## config.mk

```make
export PLATFORM = ihp-sg13g2
export DESIGN_NAME = mdu_iterative_flat
export DESIGN_NICKNAME = d
export VERILOG_FILES = /design/src/rtl/mdu_pkg.sv /design/src/rtl/mdu_iterative_if.sv /design/src/rtl/mdu_twos_neg.sv /design/src/rtl/mdu_iterative.sv /design/src/flat_wrapper.sv
export SDC_FILE = /design/constraint.sdc
export NUM_CORES = 1
export LEC_CHECK = 0
export BUFFER_PORTS_ARGS = -buffer_cell sg13g2_buf_4
export CORE_MARGIN = 17
export CORE_UTILIZATION = 50
export DETAILED_ROUTE_END_ITERATION = 12
export PLACE_DENSITY = 0.73
export SLEW_MARGIN = 20
export SYNTH_ARGS = -nofsm -noshare
export SYNTH_HDL_FRONTEND = slang
export SYNTH_SLANG_ARGS = --single-unit
export TNS_END_PERCENT = 30
```

## constraint.sdc

```tcl
create_clock -name clk -period 3.1 [get_ports clk]
set_input_delay 0.465 -clock clk [delete_from_list [all_inputs] [get_ports clk]]
set_output_delay 0.465 -clock clk [all_outputs]
set_load 0.02 [all_outputs]
```

## src/rtl/mdu_pkg.sv

```systemverilog
// Shared types and op decode helpers for the iterative multiply/divide unit.
package mdu_pkg;

  typedef enum logic [1:0] {
    MUL  = 2'd0,
    MULU = 2'd1,
    DIV  = 2'd2,
    DIVU = 2'd3
  } mdu_op_e;

  typedef enum logic [2:0] {
    IDLE = 3'd0,
    PREP = 3'd1,
    RUN  = 3'd2,
    FIX  = 3'd3,
    DONE = 3'd4
  } mdu_state_e;

  function automatic logic is_signed(mdu_op_e op);
    return (op == MUL) || (op == DIV);
  endfunction

  function automatic logic is_div(mdu_op_e op);
    return (op == DIV) || (op == DIVU);
  endfunction

endpackage

```

## src/rtl/mdu_iterative_if.sv

```systemverilog
// Request/response bundle between the execute stage and the multiply/divide unit.
interface mdu_iterative_if
  import mdu_pkg::*;
#(
  parameter int WIDTH = 16
);
  logic             start;
  mdu_op_e          op;
  logic [WIDTH-1:0] a;
  logic [WIDTH-1:0] b;
  logic             flush;
  logic             busy;
  logic             stall_req;
  logic             done;
  logic [WIDTH-1:0] result_lo;
  logic [WIDTH-1:0] result_hi;
  logic             div0;
  logic             overflow;

  modport master (
    output start, op, a, b, flush,
    input  busy, stall_req, done, result_lo, result_hi, div0, overflow
  );

  modport slave (
    input  start, op, a, b, flush,
    output busy, stall_req, done, result_lo, result_hi, div0, overflow
  );
endinterface

```

## src/rtl/mdu_twos_neg.sv

```systemverilog
// Conditional two's-complement: passes din through, or negates it when neg is set.
module mdu_twos_neg #(
  parameter int WIDTH = 16
) (
  input  logic [WIDTH-1:0] din,
  input  logic             neg,
  output logic [WIDTH-1:0] dout
);
  assign dout = neg ? (~din + {{(WIDTH-1){1'b0}}, 1'b1}) : din;
endmodule

```

## src/rtl/mdu_iterative.sv

```systemverilog
// Multi-cycle shift-add multiplier / restoring divider with signed modes,
// div0/overflow flags, flush and a stall request for the surrounding pipeline.
module mdu_iterative
  import mdu_pkg::*;
#(
  parameter int WIDTH = 16,
  parameter int CNT_W = $clog2(WIDTH) + 1
) (
  input logic            clk,
  input logic            rst,
  mdu_iterative_if.slave bus
);
  localparam logic [WIDTH-1:0] ALL_ONES = {WIDTH{1'b1}};
  localparam logic [WIDTH-1:0] MIN_VAL  = {1'b1, {(WIDTH-1){1'b0}}};

  mdu_state_e         state, state_nxt;
  mdu_op_e            op_r;
  logic [WIDTH-1:0]   a_r, b_r, ma, mb;
  logic [2*WIDTH-1:0] acc, acc_mul, acc_div, prod;
  logic [CNT_W-1:0]   cnt;
  logic               neg_lo, neg_hi, pend_div0, pend_ovf;
  logic [WIDTH-1:0]   res_lo, res_hi;
  logic               div0_r, ovf_r;
  logic               idle_or_done, accept, div_zero, div_ovf, sgn;
  logic               busy_c, done_c;
  logic [WIDTH-1:0]   na_in, nb_in, na_out, nb_out;
  logic               na_en, nb_en;
  logic [WIDTH:0]     mul_sum, div_trial;
  logic               mul_ovf;

  assign idle_or_done = (state == IDLE) || (state == DONE);
  assign accept       = bus.start && !bus.flush && idle_or_done;
  assign sgn          = is_signed(op_r);
  assign div_zero     = is_div(op_r) && (b_r == '0);
  assign div_ovf      = (op_r == DIV) && (a_r == MIN_VAL) && (b_r == ALL_ONES);

  always_ff @(posedge clk or posedge rst) begin
    if (rst) state <= IDLE;
    else     state <= state_nxt;
  end

  always_comb begin
    state_nxt = state;
    busy_c    = 1'b0;
    done_c    = 1'b0;
    case (state)
      IDLE: if (accept) state_nxt = PREP;
      PREP: begin
        busy_c    = 1'b1;
        state_nxt = (div_zero || div_ovf) ? FIX : RUN;
      end
      RUN: begin
        busy_c = 1'b1;
        if (cnt == CNT_W'(WIDTH - 1)) state_nxt = FIX;
      end
      FIX: begin
        busy_c    = 1'b1;
        state_nxt = DONE;
      end
      DONE: begin
        done_c    = 1'b1;
        state_nxt = accept ? PREP : IDLE;
      end
      default: state_nxt = IDLE;
    endcase
    if (bus.flush) state_nxt = IDLE;
  end

  // The operand negators double as quotient/remainder fix-up once PREP is over.
  assign na_in = (state == PREP) ? a_r : acc[WIDTH-1:0];
  assign nb_in = (state == PREP) ? b_r : acc[2*WIDTH-1:WIDTH];
  assign na_en = (state == PREP) ? (sgn && a_r[WIDTH-1]) : neg_lo;
  assign nb_en = (state == PREP) ? (sgn && b_r[WIDTH-1]) : neg_hi;

  mdu_twos_neg #(.WIDTH(WIDTH))   u_neg_a (.din(na_in), .neg(na_en),  .dout(na_out));
  mdu_twos_neg #(.WIDTH(WIDTH))   u_neg_b (.din(nb_in), .neg(nb_en),  .dout(nb_out));
  mdu_twos_neg #(.WIDTH(2*WIDTH)) u_neg_p (.din(acc),   .neg(neg_lo), .dout(prod));

  // Multiply: acc = {partial sum, remaining multiplier bits}, shifted right each step.
  assign mul_sum = {1'b0, acc[2*WIDTH-1:WIDTH]} + {1'b0, (acc[0] ? ma : {WIDTH{1'b0}})};
  assign acc_mul = {mul_sum, acc[WIDTH-1:1]};

  // Divide: acc = {partial remainder, dividend/quotient bits}, shifted left each step.
  assign div_trial = acc[2*WIDTH-1:WIDTH-1] - {1'b0, mb};
  assign acc_div   = div_trial[WIDTH] ? {acc[2*WIDTH-2:0], 1'b0}
                                      : {div_trial[WIDTH-1:0], acc[WIDTH-2:0], 1'b1};

  assign mul_ovf = (op_r == MUL) ? (prod[2*WIDTH-1:WIDTH] != {WIDTH{prod[WIDTH-1]}})
                                 : (prod[2*WIDTH-1:WIDTH] != {WIDTH{1'b0}});

  always_ff @(posedge clk) begin
    if (accept) begin
      op_r <= bus.op;
      a_r  <= bus.a;
      b_r  <= bus.b;
    end
    if (state == PREP) begin
      ma        <= na_out;
      mb        <= nb_out;
      pend_div0 <= div_zero;
      pend_ovf  <= div_ovf;
      // Early exits preload acc so FIX publishes them through the normal divide path.
      if (div_zero) begin
        acc    <= {a_r, ALL_ONES};
        neg_lo <= 1'b0;
        neg_hi <= 1'b0;
      end else if (div_ovf) begin
        acc    <= {{WIDTH{1'b0}}, MIN_VAL};
        neg_lo <= 1'b0;
        neg_hi <= 1'b0;
      end else begin
        acc    <= is_div(op_r) ? {{WIDTH{1'b0}}, na_out} : {{WIDTH{1'b0}}, nb_out};
        neg_lo <= (sgn && a_r[WIDTH-1]) ^ (sgn && b_r[WIDTH-1]);
        neg_hi <= sgn && a_r[WIDTH-1];
      end
    end else if (state == RUN) begin
      acc <= is_div(op_r) ? acc_div : acc_mul;
    end
  end

  always_ff @(posedge clk or posedge rst) begin
    if (rst) begin
      cnt    <= '0;
      res_lo <= '0;
      res_hi <= '0;
      div0_r <= 1'b0;
      ovf_r  <= 1'b0;
    end else begin
      if (state == PREP)     cnt <= '0;
      else if (state == RUN) cnt <= cnt + CNT_W'(1);
      if ((state == FIX) && !bus.flush) begin
        if (is_div(op_r)) begin
          res_lo <= na_out;
          res_hi <= nb_out;
          div0_r <= pend_div0;
          ovf_r  <= pend_ovf;
        end else begin
          res_lo <= prod[WIDTH-1:0];
          res_hi <= prod[2*WIDTH-1:WIDTH];
          div0_r <= 1'b0;
          ovf_r  <= mul_ovf;
        end
      end
    end
  end

  assign bus.busy      = busy_c;
  assign bus.done      = done_c;
  assign bus.stall_req = busy_c || (bus.start && idle_or_done);
  assign bus.result_lo = res_lo;
  assign bus.result_hi = res_hi;
  assign bus.div0      = div0_r;
  assign bus.overflow  = ovf_r;
endmodule

```

## src/flat_wrapper.sv

```systemverilog
// flat-port wrapper written by rule: the top's interface ports become plain ports
module mdu_iterative_flat import mdu_pkg::*;
#(
  parameter int WIDTH = 16,
  parameter int CNT_W = $clog2(WIDTH) + 1
)
  (clk, rst, bus_start, bus_op, bus_a, bus_b, bus_flush, bus_busy, bus_stall_req, bus_done, bus_result_lo, bus_result_hi, bus_div0, bus_overflow);
  mdu_iterative_if #(.WIDTH(WIDTH)) bus_i ();
  input logic clk;
  input logic rst;
  input wire logic [$bits(bus_i.start)-1:0] bus_start;
  input wire logic [$bits(bus_i.op)-1:0] bus_op;
  input wire logic [$bits(bus_i.a)-1:0] bus_a;
  input wire logic [$bits(bus_i.b)-1:0] bus_b;
  input wire logic [$bits(bus_i.flush)-1:0] bus_flush;
  output wire logic [$bits(bus_i.busy)-1:0] bus_busy;
  output wire logic [$bits(bus_i.stall_req)-1:0] bus_stall_req;
  output wire logic [$bits(bus_i.done)-1:0] bus_done;
  output wire logic [$bits(bus_i.result_lo)-1:0] bus_result_lo;
  output wire logic [$bits(bus_i.result_hi)-1:0] bus_result_hi;
  output wire logic [$bits(bus_i.div0)-1:0] bus_div0;
  output wire logic [$bits(bus_i.overflow)-1:0] bus_overflow;
  assign bus_i.start = bus_start;
  assign bus_i.op = bus_op;
  assign bus_i.a = bus_a;
  assign bus_i.b = bus_b;
  assign bus_i.flush = bus_flush;
  assign bus_busy = bus_i.busy;
  assign bus_stall_req = bus_i.stall_req;
  assign bus_done = bus_i.done;
  assign bus_result_lo = bus_i.result_lo;
  assign bus_result_hi = bus_i.result_hi;
  assign bus_div0 = bus_i.div0;
  assign bus_overflow = bus_i.overflow;
  mdu_iterative #(.WIDTH(WIDTH), .CNT_W(CNT_W)) u_core (.clk(clk), .rst(rst), .bus(bus_i));
endmodule
```

* Word-level counts from Yosys, hierarchy flattened *
Index checks and enable logic that the tools add are counted.

operators by class
  $add $sub $neg = 6
  bitwise operators = 4
  muxes and demuxes = 30
  eq/ne operators = 12
  reduce and logical (&&, ||, !) cells = 23

operators with widths
  operator                                                               number
  32-bit two-way mux                                                     7
  16-bit two-way mux                                                     8
  16-bit by 1-bit adder with 16-bit output, second input constant        2
  32-bit by 1-bit adder with 32-bit output, second input constant        1
  16-bit equality test, second input constant                            2
  16-bit NOT                                                             2
  32-bit NOT                                                             1
  16-bit by 16-bit adder with 17-bit output                              1
  17-bit by 16-bit subtractor with 17-bit output                         1
  16-bit zero test                                                       1
  16-bit != test                                                         1
  16-bit nonzero test                                                    1
  3-bit case mux with 5 select lines                                     1
  5-bit two-way mux                                                      2
  1-bit logical AND                                                      9
  1-bit two-way mux                                                      9
  3-bit two-way mux                                                      3
  3-bit by 2-bit equality test with 1-bit output, second input constant  2
  3-bit by 2-bit != test with 1-bit output, second input constant        2
  5-bit by 1-bit adder with 5-bit output, second input constant          1
  5-bit by 4-bit equality test with 1-bit output, second input constant  1
  1-bit logical OR                                                       5
  2-bit equality test, second input constant                             2
  3-bit by 1-bit equality test with 1-bit output, second input constant  1
  other kinds (9)                                                        9

storage, ports and cells
  register bits = 144
  word-level logic and storage cells = 91
  output and inout bits = 37
  input bits = 38

* Longest topological paths before layout *
Gate-level depths: netlist of run 1.

  word-level depth = 9
  depth in mapped cells = 15

* By module *
A second synthesis of run 1 with hierarchy kept.

unflattened totals
  cells, all modules = 1292
  area total of the unflattened synthesis = 19075.7 µm²

modules (own cells, without submodules)
  module                              cells each  area each (µm²)  seq. area each (µm²)  times used
  mdu_iterative                       1098        16949.2          7054.4                1
  mdu_twos_neg at u_core.u_neg_p      98          1103.2           0.0                   1
  mdu_twos_neg at u_core.u_neg_a ...  48          511.7            0.0                   2

* Worst setup path before layout of run 1 *
OpenSTA, ideal clock, no wires.

  kind = reg-to-reg
  start = register u_core.acc[15]
  end = register u_core.acc[22]
  setup slack = 0.926 ns
  data required time = 2.962 ns
  arrival time = 2.036 ns
  buffers on the path = 4
  stages on the path, launching flop included = 16
  clock period less this slack = 2.174 ns
  cells stage by stage = dfrbpq_1 -> buf_8 -> nor2b_2 -> o21ai_1 -> a22oi_1 -> a21oi_1 -> a221oi_1 -> buf_4 -> o21ai_1 -> and4_1 -> or4_1 -> buf_4 -> xnor2_1 -> buf_8 -> mux2_1 -> a221oi_1

on the way
  word-level cells in the longest chain between the ends = 5

ends and longest elaborated chain
  element                                         RTL line              text
  from (decl)                                     mdu_iterative.sv:19   logic [2*WIDTH-1:0] acc, acc_mul, acc_div, prod;
  from (signal assigned)                          mdu_iterative.sv:104  acc <= {a_r, ALL_ONES};
  from (signal assigned)                          mdu_iterative.sv:108  acc <= {{WIDTH{1'b0}}, MIN_VAL};
  from (signal assigned)                          mdu_iterative.sv:112  acc <= is_div(op_r) ? {{WIDTH{1'b0}}, na_out} : {{WIDTH{1'b0}}, nb_out};
  17-bit by 16-bit subtractor with 17-bit output  mdu_iterative.sv:84   assign div_trial = acc[2*WIDTH-1:WIDTH-1] - {1'b0, mb};
  32-bit two-way mux                              mdu_iterative.sv:85   assign acc_div = div_trial[WIDTH] ? {acc[2*WIDTH-2:0], 1'b0}
  32-bit two-way mux                              mdu_iterative.sv:117  acc <= is_div(op_r) ? acc_div : acc_mul;
  32-bit two-way mux                              mdu_iterative.sv:116  end else if (state == RUN) begin
  32-bit two-way mux                              mdu_iterative.sv:97   if (state == PREP) begin

No other way between the ends. The select of a mux whose other input is x is not followed.
A chain may end at the register's enable or synchronous reset.

* Worst setup path in the final report of run 1 *
  start = register u_core.state[0]
  end = register u_core.acc[15]

on the way
  word-level cells in the longest chain between the ends = 9
  elaborated cells on any way between the ends = 17
  those cells by class = add/sub (2); eq/ne (2); mux (10); bitwise (2); reduce/logical (1)

ends and longest elaborated chain
  element                                         RTL line                                  text
  from (decl)                                     mdu_iterative.sv:16                       mdu_state_e state, state_nxt;
  from (signal assigned)                          mdu_iterative.sv:39                       else state <= state_nxt;
  3-bit by 1-bit equality test with 1-bit output  -
  16-bit two-way mux, on equally long branches    mdu_iterative.sv:71, mdu_iterative.sv:70
  16-bit NOT                                      mdu_twos_neg.sv:9                         assign dout = neg ? (~din + {{(WIDTH-1){1'b0}}, 1'b1}) : din;
  16-bit by 1-bit adder with 16-bit output        mdu_twos_neg.sv:9
  16-bit two-way mux                              mdu_twos_neg.sv:9
  16-bit two-way mux                              mdu_iterative.sv:112
  32-bit two-way mux                              mdu_iterative.sv:107                      end else if (div_ovf) begin
  32-bit two-way mux                              mdu_iterative.sv:103                      if (div_zero) begin
  32-bit two-way mux                              mdu_iterative.sv:97

Several ways; a longest one is shown, not always the timed one.

==> impl_summary.md, run 1 <==
Place
Routability-driven placement finished with a final weighted congestion of 0.5627. Counting tap cells, the placed design contains a total of 1588 instances. Summed over all nets, the half-perimeter wirelength after detailed placement is 39620 um. The count of buffers added on input and output ports is 74.

Yosys
Multiplexer cells account for 8.108% of the synthesized area. The mapped netlist covers 19690 um2. Summing the areas of all compound-gate instances in the mapped netlist gives 17.09% of the synthesized area. The number of distinct library cell variants in the gate-level netlist after synthesis is 34. For this run, the number of Yosys warnings is 1. After Yosys synthesis, and, or, nand and nor cells account for 25.03% of the synthesized area.

The flop and latch count out of synthesis is 144. The average cell area after synthesis is 13.90 um2. The xor/xnor share of the synthesized area is 7.002%.

The main combinational cell family by area after synthesis is simple AND/OR/NAND/NOR gates. The number of instances in the synthesized netlist is 1417. The share of the Yosys chip area taken by registers is 35.82%.

Die
The die is 232.5 um wide. The height of the chip is 232.5 um. In this run the standard cell core region covers 38870 um2.

The floorplan step defined a die boundary enclosing 54040 um2. For this configuration, the core starts out at a cell density of 50.66%. The floorplan has 52 rows. The tap cell count is 0.

75 I/O pins were placed.

Power and ir drop
The part of the total power dissipated in the clock network is 20.8%. The internal power of the cells is 0.006816 W. The analysis attributes to cell leakage a power of 1119 nW. VDD sags by at most 11790 uV. Dividing total power by cell area gives a power density of 471.1 nW/um2. Combinational cells account for 42.0% of the total power. The completed layout was analyzed and its total power is 0.01084 W. Of the total power, registers draw 37.1%.

In this run the power spent charging and discharging nets is 0.004026 W. In this run switching power makes up 37.13% of total power.

Run
The tool flagged a number of max-cap violations equal to 0.

Clock network
The number of buffers inserted to repair setup after CTS is 0. The worst-case clock buffer depth is 3. The tree built by TritonCTS fans out to 144 sinks.

The maximum level of the CTS H-tree is 5. The number of buffers inserted during clock tree synthesis is 49. The number of gates resized after CTS was 0. For this design, the CTS-stage hold fixing added 0 buffers. The clock slew seen by the registers of the worst setup and hold paths is 30 ps.

The clock latency reported for the late side of the worst-skew pair is 380 ps. TritonCTS built the clock tree. The tree is rooted in a buf_8.

Cells and area
The antenna diode count is 0. The fraction of final layout cells sized beyond drive strength 1 is 7.976%. The filler cells instantiated in the layout total 2139. Cells fill 59.21% of the core in the end. The final cell count without fillers is 1655. The number of nets in the final layout is 1679. The area growth from synthesis to layout is 16.87%.

Worst setup path
The worst setup path is of the reg2reg kind. The maximum fanout along the worst path is 8. The worst setup path is launched from a flip-flop.

The number of buffers and inverters on the critical path is 1. The slowest stage of the critical path belongs to the cell nand2_1. The peak per-stage delay on the critical path is 250 ps. The family with the most delay on the worst path is simple AND/OR/NAND/NOR gates. The critical path goes through nor2b_1 > nand2_1 > buf_1 > mux2_1 > nand2_1 > or3_1 > or2_1 > a21oi_1 > a21oi_1 > xnor2_1 > o21ai_1 > a221oi_1. Data on the critical path arrives at its endpoint at 2810 ps.

The critical path endpoint category is a flip-flop. The setup check on the worst reg-to-reg path leaves a slack of 490 ps. For the worst setup path, the data required time is 3300 ps.

Global routing
The number of antenna violations at the first check in global routing was 0. The global route total overflow is 0. Entering global routing, the biggest net connects 17 pins. The first global-routing pass estimated 75240 um of wire.

The total routing usage reported by global routing is 12.10%. The via count of the first global-routing pass is 10540.

Hold path
The path class of the tightest hold or removal check is in2reg.

Timing
The final critical path time including I/O delays and setup is 2611 ps. The final critical path takes up 84.22% of the cycle. The worst-case headroom to the max-slew limit is 76.13%. In the final timing run, aggregate negative setup slack is 0 ps. Setup repair after global routing left no endpoint under its margin. The number of pins exceeding their max-slew limit in the final report came to 0. The max-fanout violation count was 1. The worst-margin pin slew is 598.4 ps. The hold slack is 235.4 ps. Based on the critical path, the design can be clocked at up to 383.0 MHz.

Setup violations remaining at the end of the flow were counted as 0. The setup clock skew after layout is 13.02 ps. The final number of hold-violating endpoints is 0.

Detailed routing
The pre-antenna-repair detailed-routing pass consisted of 5 iterations. After detailed routing, the number of remaining DRC violations is 0. The routed wire length per instance is 30.22 um. Wires add up to 50010 um. After detailed routing, the number of vias per cell comes to 6.739. The Metal4 wire length is 4033 um. Summing over every cut layer, the via total after detailed routing is 11150. The Metal2 layer wirelength in the final routing is 23370 um. The detail route stage leaves a number of antenna-violating nets equal to 0. The routed wire length on Metal3 is 22450 um. The number of violations reported at the end of detailed-routing iteration 0 is 943.

Status
The final reports fail on fanout limit. The run finished, with violations left.
==> kinds of logic after synthesis <==
logic type,count (synthesis)
other,1
muxes,88
DFF,144
AOI/OAI and AO/OA,341
buffers and inverters,189
xor gates and xnor gates,95
and+or+nand+nor,559
==> layout by cell type (no fill, tap or decap), types with 23 or more instances in the layout <==
cell type,instances
nand2b_1,32
tiehi,102
dfrbpq_1,144
buf_8,33
nor4_1,33
nor2_1,110
buf_1,140
buf_4,74
mux2_1,88
nand4_1,30
nand2_1,154
a21o_1,26
nand3_1,41
nor3_1,46
xnor2_1,65
a22oi_1,32
inv_1,59
a21oi_1,82
and2_1,28
xor2_1,30
nor2b_1,23
o21ai_1,179
==> per-layer routing <==
layer   up-vias  global-route usage, %  share of wire, %
Metal2     5191                  29.87                47
Metal4       18                 0.4348               8.1
Metal3      543                  19.20                45
Metal5        -                0.07011              0.33
Metal1     5401                      -                 -
==> final timing paths <==
check                                                      from                              endpoint  cells past startpoint
min in group asynchronous                                   rst   u_core.bus.result_lo[7]$_DFFE_PP0P_                      2
setup reg to reg                    u_core.state[0]$_DFFE_PP0P_              u_core.acc[15]$_DFFE_PP_                     12
max in group asynchronous                                   rst  u_core.bus.result_hi[14]$_DFFE_PP0P_                      5
setup / recovery                    u_core.state[0]$_DFFE_PP0P_              u_core.acc[15]$_DFFE_PP_                     12
hold reg to reg            u_core.bus.result_hi[10]$_DFFE_PP0P_  u_core.bus.result_hi[10]$_DFFE_PP0P_                      2
hold / removal                                        bus_flush           u_core.state[0]$_DFFE_PP0P_                      2
==> cells in the mapped netlist <==
master,count,area [um2]
or4_1,14,203.2
a221oi_1,22,319.3
xnor2_1,65,943.5
a22oi_1,32,347.2
a21oi_1,82,743.9
nor2_1,110,798.3
buf_8,2,47.17
mux2_1,88,1597
a21o_1,26,330.2
nor4_2,2,43.55
inv_2,1,7.258
and2_1,28,254.0
nand4_1,30,326.6
buf_1,130,943.5
nand2b_1,32,290.3
tiehi,1,7.258
nand2_1,154,1118
buf_2,11,99.79
xor2_1,30,435.5
buf_4,2,29.03
dfrbpq_1,144,7054
nor4_1,33,359.3
and3_1,4,50.80
inv_1,43,234.1
nand3b_1,8,101.6
nor2b_2,2,25.40
o21ai_1,179,1624
or3_1,7,88.91
nor3_2,1,16.33
nor2b_1,23,208.7
nor3_1,46,417.3
and4_1,7,101.6
or2_1,17,154.2
nand3_1,41,372.0
==> power groups by stage <==
stage | Sequential (W) | Combinational [W] | Clock (W)
2_1_floorplan | 0.00374 | 0.00338 | 0
3_3_place_gp | 0.00401 | 0.00436 | 0
3_5_place_dp | 0.00404 | 0.00444 | 0
4_1_cts | 0.00402 | 0.00446 | 0.00226
5_1_grt | 0.00409 | 0.00497 | 0.00236
6_report | 0.00403 | 0.00456 | 0.00226
==> final cells by class <==
class	count	area, um2	area share (%)
clock buffer	49	1504	6.535
clock inverter	16	87.09	0.3784
inverter	44	241.3	1.048
multi-input combinational	1083	11270	48.97
sequential	144	7054	30.65
tie	102	740.3	3.216
timing repair buffer	217	2117	9.200
==> worst reg2reg max path: stages, from the launching register on <==
cell	delay (ps)
dfrbpq_1	220
nor2b_1	230
nand2_1	250
buf_1	190
mux2_1	180
nand2_1	120
or3_1	230
or2_1	180
a21oi_1	120
a21oi_1	100
xnor2_1	230
o21ai_1	140
a221oi_1	230
==> metrics by stage <==
step                      instance area [um2]  setup slack [ps]
final                                   23020             489.2
after global routing                    23020             285.5
after CTS                               23000             287.1
after detailed placement                21410             296.4
after global placement                  21410             508.8
after floorplan                         20430             926.0
==> state kept, by name, summed over array words and instances, names as in the netlist, 5 cells and up <==
| signal | flops |
|---|---|
| u_core.a_r | 16 |
| u_core.acc | 32 |
| u_core.b_r | 16 |
| u_core.bus.result_hi | 16 |
| u_core.bus.result_lo | 16 |
| u_core.cnt | 5 |
| u_core.ma | 16 |
| u_core.mb | 16 |
Note: power is estimated with default switching activity, not from simulation.
==> inputs of run 2 (changes only) <==
Settings changed: ABC_AREA from default to 1, PLACE_DENSITY 0.73 to 0.76.
Clock period 3.1 ns to 2.33 ns, I/O delays scaled along.
==> run 2 against run 1 <==
Effect of this change: the run ends with fanout limit, setup timing unresolved; critical endpoint is now u_core.bus.result_lo[6]$_DFFE_PP0P_; flip-flop and latch count unchanged; critical path type unchanged; highest routed layer unchanged; non-clock buffer count rose by 245; setup slack got worse by 960 ps; first-iteration DRC count shrank 1.1%.
==> impl_summary.md, run 2 <==
Status
The flow ran to the end, but the final reports show violations. The final reports fail on fanout limit, setup timing.

Yosys
The prevailing post-synth register cell is dfrbpq_1. Synthesis produced 1456 cells. The number of distinct library cell variants in the gate-level netlist after synthesis is 32. The cell area after synthesis is 18170 um2.

After synthesis, the cell types taking the most area are dfrbpq_1 39%, nand2_1 9.3%, a21oi_1 9.2%. The library cell occupying the most area in the post-synthesis netlist is dfrbpq_1. For this run, the number of Yosys warnings is 1. For this run, the register share of the synthesized area comes to 38.83%. The cell with the most instances after synthesis is nand2_1. Ranked by instance count, the synthesized netlist is headed by 232 x nand2_1, 185 x a21oi_1, 177 x inv_1. The average cell area after synthesis is 12.48 um2.

The synthesized design contains 144 register bits. The fraction of synthesized cell area taken by the top area cell type is 38.83%.

Timing
Setup repair after global routing could not meet its margin everywhere. The maximum achievable frequency is 356.9 MHz. The final worst-path setup slack is -472.3 ps. The number of pins exceeding their max-slew limit in the final report came to 0.

The final number of hold-violating endpoints is 0. The final critical path time including I/O delays and setup is 2802 ps. The hold slack is 124.7 ps. The max-fanout violation count is 1. Setup violations remaining at the end of the flow were counted as 20. The setup clock skew after layout is 30.94 ps. The worst pin sits at a relative slew slack of 82.41%. After layout, the worst path uses 120.3% of the clock period. The worst-margin pin slew is 441.1 ps.

Die
The initial utilization of the core area, before any placement, comes to 51.61%. The height of the chip is 224.6 um. The die area is 50460 um2.

The number of rows in the core area is 49. The floorplan step set the die width to 224.6 um. For this floorplan the total number of well-tap instances is 0. The total area inside the core boundary comes to 35210 um2. Pin placement for this block handled 75 I/O pins.

Clock network
CTS saw 144 sinks. For this design, the CTS-stage hold fixing added 0 buffers. In this run the clock root is driven by a buf_8.

The clock passes through at most 3 buffers. TritonCTS built the clock tree. Clock-pin slew was measured on the worst setup and hold paths at 30 ps. The clock latency reported for the late side of the worst-skew pair is 400 ps. TritonCTS created 49 clock buffers. The clock tree synthesis step divided the H-tree into 5 levels.

Cells and area
The number of nets in the final layout is 2017. The library cells used most frequently in the layout, excluding fill and tap cells, are 340 x buf_1, 185 x nand2_1, 173 x inv_1, 164 x a21oi_1, 139 x dfrbpq_1. The finished cells cover 24500 um2. The area growth from synthesis to layout is 34.85%. Counting the fill cells in the layout gives 1706. u_core.acc holds more flip-flops than any other register. The register with the most flip-flops in the layout has 32 of them.

The antenna diode count is 0. In the final layout, the share of cells above drive strength 1 is 15.40%. The library cell used most frequently in the layout, excluding fill and tap cells, is buf_1.

Detailed routing
After detailed routing, the average wire length per cell comes to 25.44 um. The Metal4 wire length is 5233 um. The final layout contains routed wiring with a total length of 50710 um. The via count is 12150.

The routed wire length on Metal3 is 21710 um. After detailed routing, the number of remaining DRC violations is 0. The post-route antenna net violation count is 0. The pre-antenna-repair detailed-routing pass consisted of 5 iterations. The detailed router put a total of 23540 um of wire on Metal2.

The detailed router finished its first iteration with 933 violations. The uppermost layer routed is Metal5. Dividing the detail-routed via count by the number of cells gives 6.094.

Worst setup path
Together, buffers and inverters on the worst path number 26. Of all nets on the critical path, the largest fanout is 2. The data required time of the critical path is 2580 ps. The worst path arrival time is 3060 ps. The critical path endpoint category is a flip-flop. On the worst path, the slowest cell contributes a delay of 200 ps. The family with the most delay on the worst path is buffers and inverters.

Counting stages on the worst path, the most repeated cell is buf_1. On the critical path, the stage with the largest delay is an instance of dfrbpq_2. The critical path class is reg2reg. The nature of the critical path startpoint is a flip-flop.

Global routing
The global-route wire length before repair is 76650 um. The via count of the first global-routing pass is 11170. The number of antenna violations at the first check in global routing is 0. Summed over all layers, the global routing overflow is 0.

The maximum number of pins on one net before global-route repair is 17. Global routing consumed, over all layers together, 13.00% of the routing resources.

Power and ir drop
Power comes to 0.01589 W. The worst voltage drop across the vdd grid is 20210 uV. Dividing total power by cell area gives a power density of 648.3 nW/um2. For this design the static power due to leakage is 838.3 nW.

Place
The area after detailed placement is 21470 um2. The count of buffers added on input and output ports is 74. The congestion estimate from routability-driven global placement came to 0.5465. Detailed placement finished with a half-perimeter wire length of 38710 um.

Run
The number of maximum-capacitance constraint violations is 0.

Hold path
The worst min-delay path class is in2reg.
[run 2: cell types whose count changed in the layout (fill, tap and decap cells not counted), moves of 24 or more]
cell,before,now
nand2_2,0,55
mux2_1,88,10
and2_1,28,4
nand3_1,41,90
o21ai_1,179,135
a21oi_1,82,164
inv_1,59,173
nand2_1,154,185
buf_1,140,340
buf_2,3,31
[run 2: per-stage QoR]
stage | std cells | utilization [%] | TNS (ps) | worst slack (ps)
floorplan | 1557 | - | -135.0 | -115.4
global placement | 1830 | 60.99 | -970.5 | -240.7
detailed placement | 1830 | 60.99 | -1986 | -300.3
CTS | 1961 | 67.33 | -1577 | -280.1
global route | 1993 | 69.59 | -10760 | -628.7
finish | 1993 | 69.59 | -3403 | -472.3
[run 2: where the power goes]
part	switching (W)	internal, W	total (W)
Combinational	0.00447	0.00311	0.00758
Sequential	0.000586	0.00471	0.00530
Clock	0.000948	0.00206	0.00301
[run 2: metal layers]
layer / vias to the layer above / global-route usage, %
Metal2: 5422 / 32.16
Metal3: 843 / 20.14
Metal5: - / 0
Metal4: 23 / 1.177
Metal1: 5857 / -
[run 2: kinds of logic (layout without fill, tap and decap cells)]
kind of cell	count (synthesis)	count (layout)	share of synthesized area, %
multiplexers	10	10	0.9987
flip-flops	144	144	38.83
other	1	102	0.03995
AND/OR/NAND/NOR	598	598	26.69
XOR/XNOR	66	66	5.273
buffers and inverters	270	706	9.198
AO/OA/AOI/OAI	367	367	18.97
[run 2: worst paths after layout]
path | from | to | slack (ps) | cells after the start
setup / recovery | u_core.acc[0]$_DFFE_PP_ | u_core.bus.result_lo[6]$_DFFE_PP0P_ | -470 | 34
min in group asynchronous | rst | u_core.bus.result_hi[8]$_DFFE_PP0P_ | 310 | 2
hold / removal | bus_flush | u_core.state[1]$_DFFE_PP0P_ | 120 | 2
hold reg to reg | u_core.cnt[3]$_DFFE_PP0P_ | u_core.cnt[3]$_DFFE_PP0P_ | 280 | 2
setup reg to reg | u_core.acc[0]$_DFFE_PP_ | u_core.bus.result_lo[6]$_DFFE_PP0P_ | -470 | 34
max in group asynchronous | rst | u_core.bus.result_lo[3]$_DFFE_PP0P_ | 1510 | 4
[run 2: final cells by class]
| type | instances | area (um2) | area share (%) |
|---|---|---|---|
| clock buffers | 49 | 1504 | 6.139 |
| clock inverters | 16 | 87.09 | 0.3554 |
| inverters | 179 | 1029 | 4.199 |
| multi-input cells | 1041 | 9847 | 40.19 |
| flip-flops and latches | 144 | 7063 | 28.83 |
| tie cells | 102 | 740.3 | 3.021 |
| repair buffers | 462 | 4231 | 17.27 |
[run 2: what timing repair did]
item	4_1_cts	5_1_grt
setup buffers	66	51
endpoints found under the setup margin	28	63
gates resized for setup	28	132
pin swaps	19	52
==> inputs of run 3 (changes only) <==
Settings changed: ABC_AREA 1 to default, PLACE_DENSITY 0.76 to 0.75.
==> run 3 against run 2 <==
Effect of this change: the flow finishes with violations (fanout limit); core utilization shrank 8.9 points; clock skew decreased by 15 ps; register-to-register slack improved by 530 ps; setup slack better by 530 ps; clock power barely moved; flip-flop and latch count stayed put; non-clock buffer count shrank 181; critical path depth decreased by 22; clock-buffer cell count did not move; maximum frequency up 23%; sequential share of layout area increased by 1.1 points; hold slack worse by 5.3 ps; largest cell class unchanged; largest power group unchanged; highest routed layer unchanged.
==> impl_summary.md, run 3 (same netlist as run 1, synthesis figures left out) <==
Cells and area
The fraction of final layout cells sized beyond drive strength 1 is 8.901%. The register with the most flip-flops in the final layout is u_core.acc. The antenna diode count is 0. The multi-input logic area is 11320 um2.

The number of nets in the final layout is 1743. The finished layout holds 1719 standard cells, fillers aside. The sequential standard cell area is 7062 um2. The finished cells cover 23580 um2. The register with the most flip-flops in the layout has 32 of them. Relative to the synthesized area, the layout overhead comes to 19.74%. The library cell used most frequently in the layout, excluding fill and tap cells, is buf_1. The filler cells instantiated in the layout total 2093. In the layout the commonest cells are 194 x buf_1, 179 x o21ai_1, 154 x nand2_1, 140 x dfrbpq_1, 110 x nor2_1.

Worst setup path
The nature of the critical path startpoint is a flip-flop. The depth of the worst register-to-register path is 12. The critical path endpoint category is a flip-flop. The cell with the largest stage delay on the worst path is nor3_1. Data on the critical path arrives at its endpoint at 2530 ps.

In this run the critical register-to-register path is launched from u_core.state[2]$_DFFE_PP0P_. The endpoint of the lowest-slack register-to-register path is u_core.acc[0]$_DFFE_PP_. The register-to-register path setup slack is 60 ps. Grouping stages by cell kind, the critical path spends the most delay in simple AND/OR/NAND/NOR gates.

The most prevalent standard cell on the critical path is buf_1. The critical path goes through nand2b_1 > nor2_1 > buf_1 > buf_1 > buf_1 > nand2_1 > o21ai_1 > mux2_1 > a21oi_1 > nor3_1 > o21ai_1 > nand2_1. In this run the worst path has a maximum fanout of 8. The critical path is of the reg2reg type. For the worst setup path, the data required time is 2590 ps. Together, buffers and inverters on the worst path number 3.

The peak per-stage delay on the critical path is 330 ps.

Global routing
In the global route stage, overall resource usage came out at 12.22%. The via count of the first global-routing pass is 10920. Entering global routing, the biggest net connects 17 pins. The global-route wire length before repair is 76390 um. The number of antenna violations at the first check in global routing was 0. Summed over all layers, the global routing overflow is 0.

Die
The floorplan has 52 rows. The placeable core region is 38870 um2. The die is 232.5 um tall. The effective utilization at floorplan is 50.66%. The tap cell count is 0. The I/O pin total is 75. From left edge to right edge, the die measures 232.5 um. The die area is 54040 um2.

Clock network
The total number of clock tree sinks is 144. Clock tree synthesis inserted a total of 49 buffers. The number of buffers added to fix hold violations after cts is 0. The worst-case clock buffer depth is 3. The clock latency reported for the late side of the worst-skew pair is 380 ps. The clock tree from TritonCTS is built. The maximum level of the CTS H-tree is 5. The root buffer cell is buf_8. The clock slew seen by the registers of the worst setup and hold paths is 20 ps.

Detailed routing
The DRC violation count after routing is 0. For this block, the routed nets add up to 50350 um of wire. For this block, the initial DRC count from the detailed router was 853. The routed via count divided by cell count is 6.605.

The routed layout has 11350 vias. For this run, the detailed router's first-pass iteration total came to 5. The routed wire length per instance is 29.29 um.

The post-route antenna net violation count is 0.

Timing
The final critical path time including I/O delays and setup is 2273 ps. The worst path uses 97.54% of the clock period. The number of pins exceeding their max-slew limit in the final report was 0. The max-fanout violation count is 1.

The final number of hold-violating endpoints is 0. Hold is met by 119.4 ps. The setup clock skew after layout is 15.82 ps.

Timing would allow up to 440.0 MHz. For the pin with the worst max-slew slack, the measured transition is 595.5 ps. The total setup violations reported at the end of the flow is 0. The worst-case headroom to the max-slew limit is 76.25%. Setup slack closes at 57.23 ps. Setup repair after global routing could not meet its margin everywhere.

Hold path
Along the worst hold path, the cell count comes to 2. The start point of the worst hold path is bus_flush. The path with the worst hold slack has its endpoint at u_core.state[0]$_DFFE_PP0P_. The worst min-delay path class is in2reg.

Place
The total half-perimeter wirelength after legalization and detailed placement is 39910 um. The last weighted congestion value of the routability-driven placer is 0.5570. The number of placed instances, taps included, is 1642. Buffers placed on the I/O ports in this run total 74. The area after detailed placement is 21810 um2.

The worst setup slack before clock tree synthesis is 16.33 ps.

Status
The checks that failed: fanout limit. The run finished, with violations left.

Power and ir drop
The worst voltage drop across the vdd grid is 14530 uV. For this design the static power due to leakage is 1096 nW. Power spread over the standard cell area amounts to 631.3 nW/um2.

Run
Across the run, the number of max-cap violations was 0.
## run 3: changes by cell type in the layout (fill, tap and decap cells not counted), sizes merged, moves of 49 or more
cell and delta:
a21oi -103, buf -181, inv -135, mux2 +78, nand2 -86, nand3 -49
## run 3: through the flow
stage	TNS, ps	utilization, %	total power [W]
2_1_floorplan	0	-	0.009485
3_3_place_gp	0	56.11	0.01137
3_5_place_dp	0	56.11	0.01149
4_1_cts	0	60.22	0.01453
5_1_grt	-354.6	60.67	0.01568
6_report	0	60.67	0.01489
## run 3: report_power, final
part           total (W)  switching, W  internal [W]
logic            0.00657       0.00384       0.00272
clock network    0.00298      0.000925       0.00206
registers        0.00533      0.000741       0.00459
## run 3: final cells by class
cell class	instances	share of cell area (%)
Clock buffer	49	6.378
Tie cell	102	3.139
Timing Repair Buffer	281	11.16
Inverter	44	1.023
Clock inverter	16	0.3693
Sequential cell	144	29.95
Multi-Input combinational cell	1083	47.99
## run 3: routing by layer
layer   global-route usage, %  wire [um]  vias to the layer above
Metal5                      0        140                        -
Metal1                      -          -                     5529
Metal4                 0.7891       4281                       13
Metal2                  29.16      23090                     5212
Metal3                  19.97      22840                      600
## run 3: worst max-delay path by stage
stage | depth (start not counted) | from | slack (ps) | end
after floorplan | 15 | u_core.acc[15]$_DFFE_PP_ | 160 | u_core.acc[22]$_DFFE_PP_
after global placement | 12 | u_core.state[0]$_DFFE_PP0P_ | 90 | u_core.acc[4]$_DFFE_PP_
after detailed placement | 12 | u_core.mb[2]$_DFFE_PP_ | 20 | u_core.acc[27]$_DFFE_PP_
after CTS | 13 | u_core.mb[2]$_DFFE_PP_ | 60 | u_core.acc[17]$_DFFE_PP_
after global routing | 14 | u_core.mb[0]$_DFFE_PP_ | -70 | u_core.acc[22]$_DFFE_PP_
final | 12 | u_core.state[2]$_DFFE_PP0P_ | 60 | u_core.acc[0]$_DFFE_PP_
## run 3: what timing repair did
action | CTS | global route
pin swaps | 1 | 14
endpoints found under the setup margin | 3 | 32
setup buffers | 1 | 11
resized for setup | 0 | 18
